===== config.mk =====
export PLATFORM = asap7
export DESIGN_NAME = rbm_input_loader
export DESIGN_NICKNAME = d
export VERILOG_FILES = /design/src/rtl/rbm_input_loader_pkg.sv /design/src/rtl/rbm_frame_buffer.sv /design/src/rtl/rbm_input_loader.sv
export SDC_FILE = /design/constraint.sdc
export NUM_CORES = 1
export LEC_CHECK = 0
export ABC_AREA = 1
export BUFFER_PORTS_ARGS = -buffer_cell BUFx2_ASAP7_75t_R
export CAP_MARGIN = 15
export CORE_MARGIN = 0.75
export CORE_UTILIZATION = 24
export CORNER = BC
export CTS_CLUSTER_DIAMETER = 25
export DETAILED_ROUTE_END_ITERATION = 8
export PLACE_DENSITY = 0.47
export SYNTH_ARGS = -nofsm -noshare
export SYNTH_HDL_FRONTEND = slang
export SYNTH_HIERARCHICAL = 1
export SYNTH_MINIMUM_KEEP_SIZE = 0
export SYNTH_SLANG_ARGS = --single-unit

===== constraint.sdc =====
# times in ps, capacitances in fF
create_clock -name clock -period 280 [get_ports clock]
set_clock_uncertainty 10 [all_clocks]
set_input_delay 14 -clock clock [delete_from_list [all_inputs] [get_ports clock]]
set_output_delay 14 -clock clock [all_outputs]
set_load 2 [all_outputs]

===== src/rtl/rbm_input_loader_pkg.sv =====
// Shared constants and state encoding for the RBM input loader and the layer it feeds.
package rbm_input_loader_pkg;

  typedef enum logic {
    LOAD    = 1'b0,
    PRESENT = 1'b1
  } state_e;

  // The RBM layer uses the same defaults, so the two widths always agree.
  localparam int DEF_BITLENGTH       = 12;
  localparam int DEF_INPUT_DIM       = 15;
  localparam int DEF_PIXEL_BITLENGTH = 8;
  localparam int DEF_COUNT_BITLENGTH = 16;

  function automatic int cursor_width(input int dim);
    return (dim > 1) ? $clog2(dim) : 1;
  endfunction

endpackage


===== src/rtl/rbm_frame_buffer.sv =====
// One bank of binarized visible units: write a slot, optionally clear the tail, read packed.
module rbm_frame_buffer #(
  parameter int bitlength = 12,
  parameter int input_dim = 15,
  parameter int CW        = 4
) (
  input  logic                           clock,
  input  logic                           reset,
  input  logic                           wr_en_i,
  input  logic [CW-1:0]                  wr_idx_i,
  input  logic                           wr_bit_i,
  input  logic                           clr_tail_i,
  output logic [input_dim*bitlength-1:0] rd_data_o
);

  logic [input_dim-1:0] slot_q, slot_d;

  always_comb begin
    slot_d = slot_q;
    if (wr_en_i) begin
      for (int k = 0; k < input_dim; k++) begin
        if (k == int'(wr_idx_i))
          slot_d[k] = wr_bit_i;
        else if (clr_tail_i && (k > int'(wr_idx_i)))
          slot_d[k] = 1'b0;
      end
    end
  end

  always_ff @(posedge clock or posedge reset) begin
    if (reset) slot_q <= '0;
    else       slot_q <= slot_d;
  end

  // Each slot holds a single bit, zero-extended to the layer's slot width.
  for (genvar k = 0; k < input_dim; k++) begin : g_slot
    assign rd_data_o[k*bitlength +: bitlength] = bitlength'(slot_q[k]);
  end

endmodule


===== src/rtl/rbm_input_loader.sv =====
// Binarizes a serial pixel stream into the RBM layer's packed visible vector.
// Define RBM_LOADER_DOUBLE_BUFFER_EN to load the next frame while the current one is presented.
module rbm_input_loader
  import rbm_input_loader_pkg::*;
#(
  parameter int                         bitlength       = DEF_BITLENGTH,
  parameter int                         pixel_bitlength = DEF_PIXEL_BITLENGTH,
  parameter int                         input_dim       = DEF_INPUT_DIM,
  parameter logic [pixel_bitlength-1:0] threshold       = pixel_bitlength'(128),
  parameter int                         count_bitlength = DEF_COUNT_BITLENGTH
) (
  input  logic                           clock,
  input  logic                           reset,
  input  logic [pixel_bitlength-1:0]     PixelData,
  input  logic                           pixel_valid,
  input  logic                           pixel_last,
  output logic                           pixel_ready,
  output logic [input_dim*bitlength-1:0] OutputData,
  output logic                           data_valid,
  input  logic                           layer_finish,
  output logic [count_bitlength-1:0]     frame_count,
  output logic                           short_frame
);

  localparam int CW = cursor_width(input_dim);
  localparam logic [CW-1:0] LAST_IDX = CW'(input_dim - 1);

`ifdef RBM_LOADER_DOUBLE_BUFFER_EN
  localparam int NBANK = 2;
`else
  localparam int NBANK = 1;
`endif

  logic [CW-1:0]              cursor_q;
  logic                       ready_q, valid_q, short_q;
  logic [count_bitlength-1:0] count_q;
  logic                       acc, last_slot, frame_end, clr_tail, wr_bit;
  logic                       fill_sel;
  logic [NBANK-1:0][input_dim*bitlength-1:0] bank_data;

  assign acc       = pixel_valid & ready_q;
  assign last_slot = (cursor_q == LAST_IDX);
  // pixel_last is ignored on the slot that completes the frame anyway.
  assign clr_tail  = pixel_last & ~last_slot;
  assign frame_end = acc & (last_slot | pixel_last);
  assign wr_bit    = (PixelData >= threshold);

  always_ff @(posedge clock or posedge reset) begin
    if (reset) begin
      cursor_q <= '0;
      short_q  <= 1'b0;
    end else begin
      if (frame_end)  cursor_q <= '0;
      else if (acc)   cursor_q <= cursor_q + 1'b1;
      if (acc && clr_tail) short_q <= 1'b1;
    end
  end

  for (genvar b = 0; b < NBANK; b++) begin : g_bank
    rbm_frame_buffer #(
      .bitlength (bitlength),
      .input_dim (input_dim),
      .CW        (CW)
    ) u_buf (
      .clock      (clock),
      .reset      (reset),
      .wr_en_i    (acc & (fill_sel == 1'(b))),
      .wr_idx_i   (cursor_q),
      .wr_bit_i   (wr_bit),
      .clr_tail_i (clr_tail),
      .rd_data_o  (bank_data[b])
    );
  end

`ifdef RBM_LOADER_DOUBLE_BUFFER_EN
  logic front_q, fill_q, pend_q, full_q, full_d;

  assign fill_sel   = fill_q;
  assign OutputData = bank_data[front_q];

  // full: the fill bank holds a finished frame waiting behind the front bank.
  always_comb begin
    full_d = full_q;
    if (valid_q & layer_finish)          full_d = 1'b0;
    else if (frame_end & (valid_q | pend_q)) full_d = 1'b1;
  end

  always_ff @(posedge clock or posedge reset) begin
    if (reset) begin
      front_q <= 1'b0;
      fill_q  <= 1'b0;
      pend_q  <= 1'b0;
      full_q  <= 1'b0;
      ready_q <= 1'b0;
      valid_q <= 1'b0;
      count_q <= '0;
    end else begin
      full_q  <= full_d;
      ready_q <= ~full_d;
      pend_q  <= 1'b0;
      if (valid_q & layer_finish) begin
        valid_q <= 1'b0;
        // Swap now; data_valid comes back after a one-cycle gap.
        if (full_q | frame_end) begin
          front_q <= fill_q;
          fill_q  <= ~fill_q;
          pend_q  <= 1'b1;
        end
      end else if (pend_q) begin
        valid_q <= 1'b1;
        count_q <= count_q + 1'b1;
      end else if (frame_end & ~valid_q) begin
        front_q <= fill_q;
        fill_q  <= ~fill_q;
        valid_q <= 1'b1;
        count_q <= count_q + 1'b1;
      end
    end
  end
`else
  state_e state_q;

  assign fill_sel   = 1'b0;
  assign OutputData = bank_data[0];

  always_ff @(posedge clock or posedge reset) begin
    if (reset) begin
      state_q <= LOAD;
      ready_q <= 1'b0;
      valid_q <= 1'b0;
      count_q <= '0;
    end else begin
      case (state_q)
        LOAD: begin
          ready_q <= 1'b1;
          if (frame_end) begin
            state_q <= PRESENT;
            ready_q <= 1'b0;
            valid_q <= 1'b1;
            count_q <= count_q + 1'b1;
          end
        end
        PRESENT: begin
          if (layer_finish) begin
            state_q <= LOAD;
            ready_q <= 1'b1;
            valid_q <= 1'b0;
          end
        end
        default: state_q <= LOAD;
      endcase
    end
  end
`endif

  assign pixel_ready = ready_q;
  assign data_valid  = valid_q;
  assign frame_count = count_q;
  assign short_frame = short_q;

endmodule


# --- Word level (Yosys, flattened, before mapping) ---
# Cells that the tools add are included.
classes:
  n_addsub: 2
  order_cmp: 15
  n_eq_ne: 17
  muxes: 39
  n_bitwise: 6
  n_reduce_logical: 48
ops:
  columns: ["op", "count"]
  rows:
  - ["1-bit two-way mux", 34]
  - ["2-bit AND reduction", 17]
  - ["4-bit equality test, first input constant", 8]
  - ["2-bit nonzero test", 15]
  - ["4-bit greater-than comparator, first input constant", 7]
  - ["16-bit by 1-bit adder with 16-bit output, second input constant", 1]
  - ["3-bit by 4-bit equality test with 1-bit output, first input constant", 4]
  - ["3-bit by 4-bit greater-than comparator with 1-bit output, first input constant", 4]
  - ["1-bit logical AND", 15]
  - ["2-bit by 4-bit equality test with 1-bit output, first input constant", 2]
  - ["8-bit >= comparator, second input constant", 1]
  - ["2-bit by 4-bit greater-than comparator with 1-bit output, first input constant", 2]
  - ["4-bit two-way mux", 2]
  - ["1-bit case mux with 2 select lines", 3]
  - ["4-bit by 1-bit adder with 4-bit output, second input constant", 1]
  - ["4-bit equality test, second input constant", 1]
  - ["1-bit by 4-bit greater-than comparator with 1-bit output, first input constant", 1]
  - ["4-bit zero test", 1]
  - ["2-bit inequality test, second input constant", 2]
  - ["1-bit AND", 3]
  - ["1-bit NOT", 2]
  - ["1-bit bitwise OR", 1]
totals:
  reg_bits: 39
  elab_cells: 148

# --- Longest topological paths before layout ---
# Gate-level depths: netlist of run 1.
logic_depth:
  depth_word: 6
  mapped_depth: 9
  depth_no_buf: 8

# --- By module ---
# Netlist of run 1, hierarchy kept.
modules_own_cells:
  columns: ["mod", "n_inst", "cells_each", "area_each_um2"]
  rows:
  - ["rbm_frame_buffer", 1, 293, 29.539]
  - ["rbm_input_loader", 1, 179, 24.130]

# --- Worst setup path after synthesis of run 1 ---
# Ideal clock, no wire load.
synth_timing:
  path_type: "flip-flop to flip-flop"
  from: "register cursor_q[1]"
  to: "register g_bank[0].u_buf.slot_q[7]"
  arrival_ps: 169.8
  t_required_ps: 254.7
  setup_slack_ps: 85.0
  path_stages_with_launch: 10
  path_buffers: 1
  period_less_slack_ps: 195.0
  path_cell_list: "DFFASRHQNx1 -> INVx3 -> NAND2x2 -> OA21x2 -> BUFx3 -> INVx2 -> NOR2x2 -> INVx1 -> AOI21x1 -> OAI21x1"
synth_via:
  elab_chain_len: 6
  word_cells_on_any_way: 9
  cone_classes: "1 x order compare; 2 x eq/ne; 1 x mux; 2 x bitwise; 3 x reduce/logical"
synth_rtl:
  columns: ["item", "line_no", "text"]
  rows:
  - ["start: declaration", "rbm_input_loader.sv:34", "logic [CW-1:0] cursor_q;"]
  - ["start signal: assignment", "rbm_input_loader.sv:54", "else if (acc) cursor_q <= cursor_q + 1'b1;"]
  - ["4-bit equality test", "rbm_input_loader.sv:42", "assign last_slot = (cursor_q == LAST_IDX);"]
  - ["1-bit NOT", "rbm_input_loader.sv:44", "assign clr_tail = pixel_last & ~last_slot;"]
  - ["1-bit AND", "rbm_input_loader.sv:44", null]
  - ["net clr_tail", "rbm_input_loader.sv:37", "logic acc, last_slot, frame_end, clr_tail, wr_bit;"]
  - ["1-bit logical AND", "rbm_frame_buffer.sv:24", "else if (clr_tail_i && (k > int'(wr_idx_i)))"]
  - ["2-bit nonzero test (no source line)", null, null]
  - ["2-bit AND reduction (no source line)", null, null]
  - ["end signal: assignment", "rbm_frame_buffer.sv:32", "else slot_q <= slot_d;"]
  - ["end: declaration", "rbm_frame_buffer.sv:16", "logic [input_dim-1:0] slot_q, slot_d;"]
# The timed path passes the listed nets, and every way through them passes these cells.
# A chain may end at the register's enable or synchronous reset.

# --- Worst setup path in the final report of run 1 ---
layout_timing:
  from: "register cursor_q[2]"
  to: "register count_q[10] (netlist: frame_count[10])"
layout_via:
  elab_chain_len: 4
layout_rtl:
  columns: ["item", "line_no", "text"]
  rows:
  - ["4-bit equality test", "rbm_input_loader.sv:42", null]
  - ["1-bit bitwise OR", "rbm_input_loader.sv:45", "assign frame_end = acc & (last_slot | pixel_last);"]
  - ["1-bit AND", "rbm_input_loader.sv:45", null]
  - ["2-bit AND reduction (no source line)", null, null]
  - ["end signal: assignment", "rbm_input_loader.sv:140", "count_q <= count_q + 1'b1;"]
  - ["end: declaration", "rbm_input_loader.sv:36", "logic [count_bitlength-1:0] count_q;"]
# Every way passes these cells.

==> qor.txt, run 1 <==
Routability cong. = 0.5106
Unique masters post-synth = 34
First-pass GRT wire length = 1.462 mm
Largest cells by area after synthesis = DFFASRHQNx1 28%, BUFx2 22%, NAND2x1 7.5%
Root Buffer = BUFx4
Slowest CP cell = DFFASRHQNx1
Largest net degree at the start of global routing = 25
Via Count = 3230
FF+latch count, synth = 39
CP startpoint kind = flop
Worst slew pin tran = 161.6 ps
Clock latency on the worst-skew pair = 43 ps
R2R cell count = 6
Die height = 16.45 um
Initial Utilization = 0.2425
Fill cells = 1093
Final min period = 228.0 ps
Share of the synthesized area in the top cell type = 0.2755
Final Slew Violations = 0
Vias/cell = 4.835
Maximum capacitance violations = 0
Data required, critical path = 300 ps
Pre-antenna DRT Iters = 2
Status = finished, final reports clean
DRT Wirelength = 953 um
Synth Flop Type = DFFASRHQNx1
Wirelength per Cell = 1.427 um
H-tree levels = 2
Area leader, netlist = DFFASRHQNx1
Final worst slack = 51.98 ps
FMAX = 4386 MHz
Area of the core = 221.3 um^2
Non-filler cells, final = 668
Type of the tightest min-delay check = in2reg
Tot GR Track Use = 0.04217
Commonest non-fill, non-tap cell in the layout = TIELOx1
Nets@finish = 570
Hold Crit Start = layer_finish
Power per Cell Area = 12840 nW/um^2
Worst-path cell chain = INVx5, NAND2x2, OAI21x1, NAND3x2, NOR3x1, NOR2x2
Critical Path Sink Type = flop
IO Count = 212
Postcts setup bufs = 0
Reg2reg start = cursor_q[2]
Syn Std Cell Area = 53.67 um^2
Critical path buffer and inverter count = 1
Syn Area/Cell = 0.1137 um^2
RSZ-0062 raised after global routing = false
Final design utilization = 0.2570
Leakage = 0.02398 uW
Most frequent cells in the layout = 165 x TIELOx1, 52 x INVx1, 49 x BUFx2
Register area share after synthesis = 0.2755
CTS sink count = 39
Pre-CTS setup slack = 51.12 ps
Number of global-route vias before repair = 3147
Top delay family on crit path = simple AND/OR/NAND/NOR gates
DR DRC count = 0
Share of cells above drive strength 1 = 0.1846
Die span in x = 16.45 um
Number of diodes = 0
CP arrival = 248 ps
Total CTS buffers = 5
HPWL after DPL = 778.8 um
Synth async-reset ratio = 1.000
CP Max Fanout = 23
Clock buffer depth = 2
Final period utilization = 0.8144
Slew HR = 0.4949
Antenna viol nets, final = 0
Gr ovfl total = 0
TNS Setup = 0 ps
Worst hold stages = 5
Port Buffers = 39
TritonCTS clock tree = done
Placed cell count = 650
Std-Cell Rows = 55
Placed Area = 55.16 um^2
Syn. warnings = 33
Clk slew on worst S/H paths = 18 ps
WHS Endpoint = state_q
Fin area = 56.88 um^2
Reg-to-Reg End = frame_count[10]
Max IR drop VDD = 2.971 mV
Synth Instances = 472
Die ar. = 270.7 um^2
Worst setup path class = reg2reg
Initial drt markers = 67
Area delta synth->final = 5.977%
Fin. Hold Viols = 0
Setup Viol. Count Final = 0
Largest stage delay on the critical path = 57 ps
R2r setup slk = 52 ps
## final cells by class
class,instances,area [um^2],share of cell area
Clock buffer,7,0.9185,0.01615
Sequential cell,39,14.78,0.2599
Multi-Input combinational cell,194,22.15,0.3894
Tie cell,204,8.923,0.1569
Inverter,62,3.076,0.05409
Clock inverter,1,0.07290,0.001282
Tap cell,110,3.208,0.05640
Timing Repair Buffer,51,3.747,0.06588
## worst min-delay path: cells and delay by family
kind	cells	cell delay [ps]
and+or+nand+nor	2	20
buffers and inverters	3	34
## logic make-up after synthesis
family / count (synthesis) / share of synthesized area
compound gates: 59 / 0.1258
other cells: 3 / 0.002445
buf+inv: 236 / 0.3094
xor+xnor: 6 / 0.01820
simple gates: 129 / 0.2687
flops: 39 / 0.2755
## cell usage after synthesis, types with 2 or more instances
| master | count |
|---|---|
| TIEHIx1 | 2 |
| OAI21x1 | 26 |
| OA21x2 | 3 |
| AND2x2 | 3 |
| BUFx2 | 165 |
| NAND2x2 | 7 |
| NAND2x1 | 46 |
| INVx3 | 3 |
| XOR2x2 | 4 |
| DFFASRHQNx1 | 39 |
| BUFx12f | 3 |
| INVx1 | 52 |
| NOR3x1 | 8 |
| AOI21x1 | 25 |
| AND3x1 | 5 |
| NAND3x1 | 15 |
| NOR2x1 | 28 |
| BUFx6f | 2 |
| AO21x1 | 4 |
| NOR2x2 | 13 |
| BUFx4f | 2 |
| INVx5 | 2 |
| INVx2 | 4 |
## report_power, final
part,switching (uW),internal [uW]
combinational,230,104
sequential,43.0,193
clock,75.1,84.7
total,349,382
## sequential cells by signal, summed over array words and instances (netlist names)
signal	cells
frame_count	16
state_q	1
data_valid	1
g_bank.u_buf/slot_q	15
cursor_q	4
short_frame	1
pixel_ready	1
## worst max-delay path by stage
stage / start / slack, ps / cells past startpoint / end
after detailed placement: cursor_q[2] / 51 / 6 / frame_count[10]
after global placement: cursor_q[2] / 54 / 6 / frame_count[11]
after CTS: cursor_q[2] / 50 / 6 / frame_count[10]
after global routing: cursor_q[2] / 36 / 6 / frame_count[10]
final: cursor_q[2] / 52 / 6 / frame_count[10]
after floorplan: cursor_q[1] / 85 / 9 / g_bank[0].u_buf/slot_q[7]
## per-layer routing
layer	wire length [um]	global-route usage	up-vias	share of wire
M1	-	-	1231	-
M2	348	0.08957	1619	0.37
M6	0	0	0	0
M7	0	0	-	0
M3	388	0.07428	254	0.41
M5	116	0.02653	0	0.12
M4	100	0.01934	126	0.10
## timing repair
action,4_1_cts,5_1_grt
hold buffers,10,0
gates resized for setup,0,0
endpoints found under the setup margin,0,0
endpoints found under the hold margin,24,0
## metrics by stage
step / total power [uW] / hold slack, ps
after floorplan: 576.8 / -0.2270
after global placement: 567.1 / 13.90
after detailed placement: 569.6 / 13.62
after CTS: 736.1 / 1.237
after global routing: 763.6 / 1.977
final: 730.1 / 2.562
Power figures use the tool's default switching activity.
==> run 2, diff against run 1 <==
--- a/config.mk
+++ b/config.mk
@@ -5,7 +5,7 @@
 export SDC_FILE = /design/constraint.sdc
 export NUM_CORES = 1
 export LEC_CHECK = 0
-export ABC_AREA = 1
+export ABC_AREA = 0
 export BUFFER_PORTS_ARGS = -buffer_cell BUFx2_ASAP7_75t_R
 export CAP_MARGIN = 15
 export CORE_MARGIN = 0.75
@@ -13,7 +13,7 @@
 export CORNER = BC
 export CTS_CLUSTER_DIAMETER = 25
 export DETAILED_ROUTE_END_ITERATION = 8
-export PLACE_DENSITY = 0.47
+export PLACE_DENSITY = 0.49
 export SYNTH_ARGS = -nofsm -noshare
 export SYNTH_HDL_FRONTEND = slang
 export SYNTH_HIERARCHICAL = 1
==> constraint.sdc (replaced) <==
# times in ps, capacitances in fF
create_clock -name clock -period 230 [get_ports clock]
set_clock_uncertainty 10 [all_clocks]
set_input_delay 11.5 -clock clock [delete_from_list [all_inputs] [get_ports clock]]
set_output_delay 11.5 -clock clock [all_outputs]
set_load 2 [all_outputs]
==> run 2 against run 1 <==
- sequential cell count unchanged
- combinational power is 18% higher
- global-route usage rose by 0.47 points
- utilization is 1.0 points higher
- critical endpoint is now g_bank[0].u_buf/slot_q[13]
==> qor.txt, run 2 <==
Resized Gates After CTS = 0 (unchanged)
IO Count = 212 (unchanged)
RSZ-0062 raised after global routing = false (unchanged)
Wirelength per Cell = 1.513 um (was 1.427 um)
Clk slew on worst S/H paths = 17 ps (was 18 ps)
M2 WL = 322 um (was 348 um)
Via Count = 3041 (was 3230)
Share of the synthesized area in the top cell type = 0.3301 (was 0.2755)
Tot GR Track Use = 0.04688 (was 0.04217)
CP Max Fanout = 14 (was 23)
Count leader, synth = BUFx2 (unchanged)
Leakage = 0.02063 uW (was 0.02398 uW)
Type of the tightest min-delay check = in2reg (unchanged)
Commonest non-fill, non-tap cell in the layout = TIELOx1 (unchanged)
DR DRC count = 0 (unchanged)
First-pass GRT wire length = 1.403 mm (was 1.462 mm)
Fin. Hold Viols = 0 (unchanged)
Hold Crit Start = PixelData[7] (was layer_finish)
Largest cells by area after synthesis = DFFASRHQNx1 33%, BUFx2 27%, INVx1 4.5% (was DFFASRHQNx1 28%, BUFx2 22%, NAND2x1 7.5%)
Number of global-route vias before repair = 3101 (was 3147)
Register area share after synthesis = 0.3301 (was 0.2755)
Gr ovfl total = 0 (unchanged)
Final min period = 211.7 ps (was 228.0 ps)
FMAX = 4723 MHz (was 4386 MHz)
Die span in x = 15.16 um (was 16.45 um)
Vias/cell = 5.085 (was 4.835)
Power per Cell Area = 18260 nW/um^2 (was 12840 nW/um^2)
Clock latency on the worst-skew pair = 42 ps (was 43 ps)
Launch point of the critical path = cursor_q[1] (was cursor_q[2])
Antenna viol nets, final = 0 (unchanged)
Final period utilization = 0.9206 (was 0.8144)
Pre-antenna DRT Iters = 2 (unchanged)
Clock buffer depth = 2 (unchanged)
Max IR drop VDD = 3.242 mV (was 2.971 mV)
Setup Viol. Count Final = 0 (unchanged)
Area leader, netlist = DFFASRHQNx1 (unchanged)
Unique masters post-synth = 35 (was 34)
Largest net degree at the start of global routing = 25 (unchanged)
Nets@finish = 510 (was 570)
Initial Utilization = 0.2438 (was 0.2425)
Maximum capacitance violations = 0 (unchanged)
Port Buffers = 39 (unchanged)
Detail Route M4 WL = 116 um (was 100 um)
Initial drt markers = 68 (was 67)
Final design utilization = 0.2670 (was 0.2570)
Syn. warnings = 33 (unchanged)
WHS Endpoint = g_bank[0].u_buf/slot_q[0] (was state_q)
Critical Path Sink Type = flop (unchanged)
Total CTS buffers = 5 (unchanged)
Die height = 15.16 um (was 16.45 um)
Worst hold stages = 5 (unchanged)
Top cells by count, synth = 167 x BUFx2, 46 x INVx1, 39 x DFFASRHQNx1 (was 165 x BUFx2, 52 x INVx1, 46 x NAND2x1)
Slew HR = 0.5324 (was 0.4949)
Placed Area = 47.28 um^2 (was 55.16 um^2)
CTS sink count = 39 (unchanged)
Reg-to-Reg End = g_bank[0].u_buf/slot_q[13] (was frame_count[10])
Synth Instances = 402 (was 472)
Max FFs per register = 16 (unchanged)
Worst setup path class = reg2reg (unchanged)
HPWL after DPL = 725.3 um (was 778.8 um)
Total Power = 895.6 uW (was 730.1 uW)
M3 wire len = 358 um (was 388 um)
Routability cong. = 0.5268 (was 0.5106)
Min Hold Slack = 3.159 ps (was 2.562 ps)
Root Buffer = BUFx4 (unchanged)
Most frequent cells in the layout = 165 x TIELOx1, 53 x BUFx2, 46 x INVx1 (was 165 x TIELOx1, 52 x INVx1, 49 x BUFx2)
TritonCTS clock tree = done (unchanged)
Synth Flop Type = DFFASRHQNx1 (unchanged)
Synth async-reset ratio = 1.000 (unchanged)
Data required, critical path = 248 ps (was 300 ps)
Syn Std Cell Area = 44.79 um^2 (was 53.67 um^2)
Number of diodes = 0 (unchanged)
CP arrival = 230 ps (was 248 ps)
Worst slew pin tran = 149.6 ps (was 161.6 ps)
Area of the core = 183.7 um^2 (was 221.3 um^2)
Die ar. = 229.9 um^2 (was 270.7 um^2)
TNS Setup = 0 ps (unchanged)
CP startpoint kind = flop (unchanged)
Reg2reg start = cursor_q[1] (was cursor_q[2])
Share of cells above drive strength 1 = 0.2229 (was 0.1846)
R2r setup slk = 18 ps (was 52 ps)
Std-Cell Rows = 50 (was 55)
Area delta synth->final = 9.505% (was 5.977%)
DRT Wirelength = 905 um (was 953 um)
Final Slew Violations = 0 (unchanged)
Status = finished, final reports clean (unchanged)
H-tree levels = 2 (unchanged)
Syn Area/Cell = 0.1114 um^2 (was 0.1137 um^2)
R2R cell count = 6 (unchanged)
Fin area = 49.05 um^2 (was 56.88 um^2)
FF+latch count, synth = 39 (unchanged)
[run 2: cell families after synthesis]
logic type / Yosys count / synth area share
other: 3 / 0.002930
buffers and inverters: 225 / 0.3405
flip-flops: 39 / 0.3301
AO/OA/AOI/OAI: 42 / 0.1084
AND/OR/NAND/NOR: 79 / 0.1663
XOR/XNOR: 14 / 0.05176
[run 2: timing repair]
item / CTS / global route
setup buffers: 0 / 0
hold buffers: 12 / 0
endpoints found under the hold margin: 43 / 0
[run 2: critical path, stage by stage, from the launching register on]
cell and delay (ps):
DFFASRHQNx1 54, OR2x2 23, OR3x1 20, AND2x2 30
AO21x1 21, OA211x2 26, OAI22x1 11
[run 2: stage by stage]
step,std cells,setup slack (ps)
after floorplan,603,23.52
after global placement,578,24.85
after detailed placement,578,23.71
after CTS,598,20.37
after global routing,598,13.35
final,598,18.25
[run 2: routing by layer]
metal  up-vias  share of wire  track usage
M5           0           0.12      0.03069
M7           -              0            0
M2        1530           0.36      0.09425
M4         115           0.13      0.02668
M1        1099              -            -
M6           0              0            0
M3         297           0.40      0.08197
[run 2: worst max-delay path by stage]
stage | cells after the start | to | slack (ps)
floorplan | 7 | g_bank[0].u_buf/slot_q[6] | 24
global placement | 6 | g_bank[0].u_buf/slot_q[13] | 25
detailed placement | 6 | g_bank[0].u_buf/slot_q[13] | 24
CTS | 6 | g_bank[0].u_buf/slot_q[13] | 20
global route | 5 | g_bank[0].u_buf/slot_q[10] | 13
finish | 6 | g_bank[0].u_buf/slot_q[13] | 18
[run 2: power breakdown]
group	switching [uW]	internal, uW	total, uW
Clock	82.8	92.4	175
Combinational	232	163	395
Sequential	51.8	273	325
[run 2: area by class of cell]
cell class	count	area (um^2)
fillers	942	134.7
flip-flops and latches	39	14.78
multi-input cells	135	14.62
tie cells	204	8.923
repair buffers	59	4.476
well taps	100	2.916
inverters	53	2.435
clock buffers	8	0.8894
==> run 3, diff against run 2 <==
--- a/config.mk
+++ b/config.mk
@@ -13,7 +13,7 @@
 export CORNER = BC
 export CTS_CLUSTER_DIAMETER = 25
 export DETAILED_ROUTE_END_ITERATION = 8
-export PLACE_DENSITY = 0.49
+export PLACE_DENSITY = 0.54
 export SYNTH_ARGS = -nofsm -noshare
 export SYNTH_HDL_FRONTEND = slang
 export SYNTH_HIERARCHICAL = 1
==> run 3 against run 2 <==
- count of clock-buffer cells in the layout decreased by 2
- maximum frequency up 2.2%
- clock power shrank 17%
- register-to-register slack better by 4 ps
- sequential share of layout area grew 0.28 points
- die area did not move
- hold slack got worse by 0.91 ps
- sequential cell count is the same
- cell area decreased by 0.92%
- non-clock buffer count decreased by 2
- total power decreased by 3.8%
- sequential power about the same
- largest power group unchanged
- highest routed layer unchanged
==> qor.txt, run 3 (synthesized netlist as in run 2, its figures left out) <==
Status = finished, final reports clean (unchanged)
Clk slew on worst S/H paths = 17 ps (about the same)
Max IR drop VDD = 2.649 mV (was 3.242 mV)
Largest net degree at the start of global routing = 25 (unchanged)
Antenna viol nets, final = 0 (unchanged)
Final min period = 207.3 ps (was 211.7 ps)
Worst slew pin tran = 151.0 ps (was 149.6 ps)
Gr ovfl total = 0 (unchanged)
Tot GR Track Use = 0.04665 (was 0.04688)
Placed Area = 47.14 um^2 (was 47.28 um^2)
Final period utilization = 0.9012 (was 0.9206)
Min Hold Slack = 2.252 ps (was 3.159 ps)
Fin. Hold Viols = 0 (unchanged)
TNS Setup = 0 ps (unchanged)
Slew HR = 0.5281 (was 0.5324)
Area of the core = 183.7 um^2 (unchanged)
Total Power = 861.6 uW (was 895.6 uW)
Via Count = 3012 (was 3041)
Type of the tightest min-delay check = in2reg (unchanged)
FMAX = 4824 MHz (was 4723 MHz)
CP startpoint kind = flop (unchanged)
Placed cell count = 577 (was 578)
Std-Cell Rows = 50 (unchanged)
Most frequent cells in the layout = 165 x TIELOx1, 51 x BUFx2, 46 x INVx1 (was 165 x TIELOx1, 53 x BUFx2, 46 x INVx1)
Initial Utilization = 0.2438 (unchanged)
HPWL after DPL = 726.1 um (was 725.3 um)
Clock buffer depth = 2 (unchanged)
Non-filler cells, final = 595 (was 598)
Clock latency on the worst-skew pair = 42 ps (about the same)
Worst setup path class = reg2reg (unchanged)
Port Buffers = 39 (unchanged)
TritonCTS clock tree = done (unchanged)
Total CTS buffers = 5 (unchanged)
Power per Cell Area = 17730 nW/um^2 (was 18260 nW/um^2)
Fin area = 48.60 um^2 (was 49.05 um^2)
First-pass GRT wire length = 1.389 mm (was 1.403 mm)
Final Slew Violations = 0 (unchanged)
DRT Wirelength = 890 um (was 905 um)
Root Buffer = BUFx4 (unchanged)
Die span in x = 15.16 um (unchanged)
Leakage = 0.02017 uW (was 0.02063 uW)
Nets@finish = 508 (was 510)
Commonest non-fill, non-tap cell in the layout = TIELOx1 (unchanged)
CTS sink count = 39 (unchanged)
Share of cells above drive strength 1 = 0.2182 (was 0.2229)
Vias/cell = 5.062 (was 5.085)
Routability cong. = 0.5538 (was 0.5268)
Max FFs per register = 16 (unchanged)
Initial drt markers = 87 (was 68)
RSZ-0062 raised after global routing = false (unchanged)
Number of diodes = 0 (unchanged)
Number of global-route vias before repair = 3077 (was 3101)
Wirelength per Cell = 1.496 um (was 1.513 um)
Die height = 15.16 um (unchanged)
H-tree levels = 2 (unchanged)
Fill cells = 910 (was 942)
Pre-antenna DRT Iters = 3 (was 2)
Setup Viol. Count Final = 0 (unchanged)
DR DRC count = 0 (unchanged)
Maximum capacitance violations = 0 (unchanged)
IO Count = 212 (unchanged)
Critical Path Sink Type = flop (unchanged)
Die ar. = 229.9 um^2 (unchanged)
CP Max Fanout = 14 (unchanged)
CP arrival = 225 ps (was 230 ps)
Data required, critical path = 248 ps (about the same)
Area delta synth->final = 8.495% (was 9.505%)
Resized Gates After CTS = 0 (unchanged)
## run 3: worst paths after layout
check                      slack, ps  cells after the start                       from                    endpoint
hold reg to reg                   28                      1  g_bank[0].u_buf/slot_q[5]   g_bank[0].u_buf/slot_q[5]
setup reg to reg                  23                      6                cursor_q[1]  g_bank[0].u_buf/slot_q[13]
max in group asynchronous        176                      3                      reset              frame_count[2]
setup / recovery                  23                      6                cursor_q[1]  g_bank[0].u_buf/slot_q[13]
min in group asynchronous          5                      4                      reset  g_bank[0].u_buf/slot_q[13]
hold / removal                     2                      5               layer_finish                     state_q
## run 3: per-stage QoR
step / util / worst slack, ps
finish: 0.2645 / 22.72
global route: 0.2645 / 16.63
CTS: 0.2645 / 23.05
detailed placement: 0.2566 / 25.99
global placement: 0.2566 / 26.59
floorplan: - / 23.52
## run 3: layout make-up
type | count | area, um^2 | share of cell area
flip-flops and latches | 39 | 14.78 | 0.3042
repair buffers | 57 | 4.257 | 0.08761
tie cells | 204 | 8.923 | 0.1836
well taps | 100 | 2.916 | 0.06001
clock buffers | 6 | 0.5832 | 0.01200
clock inverters | 1 | 0.07290 | 0.001500
multi-input cells | 135 | 14.62 | 0.3009
inverters | 53 | 2.435 | 0.05011
## run 3: worst max-delay path, stage by stage, from the launching register on
cell and delay, ps:
DFFASRHQNx1 53, OR2x2 23, OR3x1 20, AND2x2 29, AO21x1 21, OA211x2 25, OAI22x1 10
## run 3: per-layer routing
| metal | global-route usage | routed length [um] |
|---|---|---|
| M7 | 0 | 0 |
| M6 | 0 | 0 |
| M5 | 0.03394 | 95 |
| M4 | 0.02442 | 119 |
| M3 | 0.08559 | 382 |
| M2 | 0.08807 | 292 |
## run 3: report_power, final
part	internal, uW	switching [uW]	total [uW]	leakage (uW)
logic	160	230	389	0.0154
clock network	60.2	85.3	146	0.000473
registers	273	53.5	327	0.00432
total	493	369	862	0.0202
## run 3: timing repair
action | 4_1_cts | 5_1_grt
setup buffers | 0 | 0
hold endpoints to repair | 56 | 0
hold buffers | 11 | 0
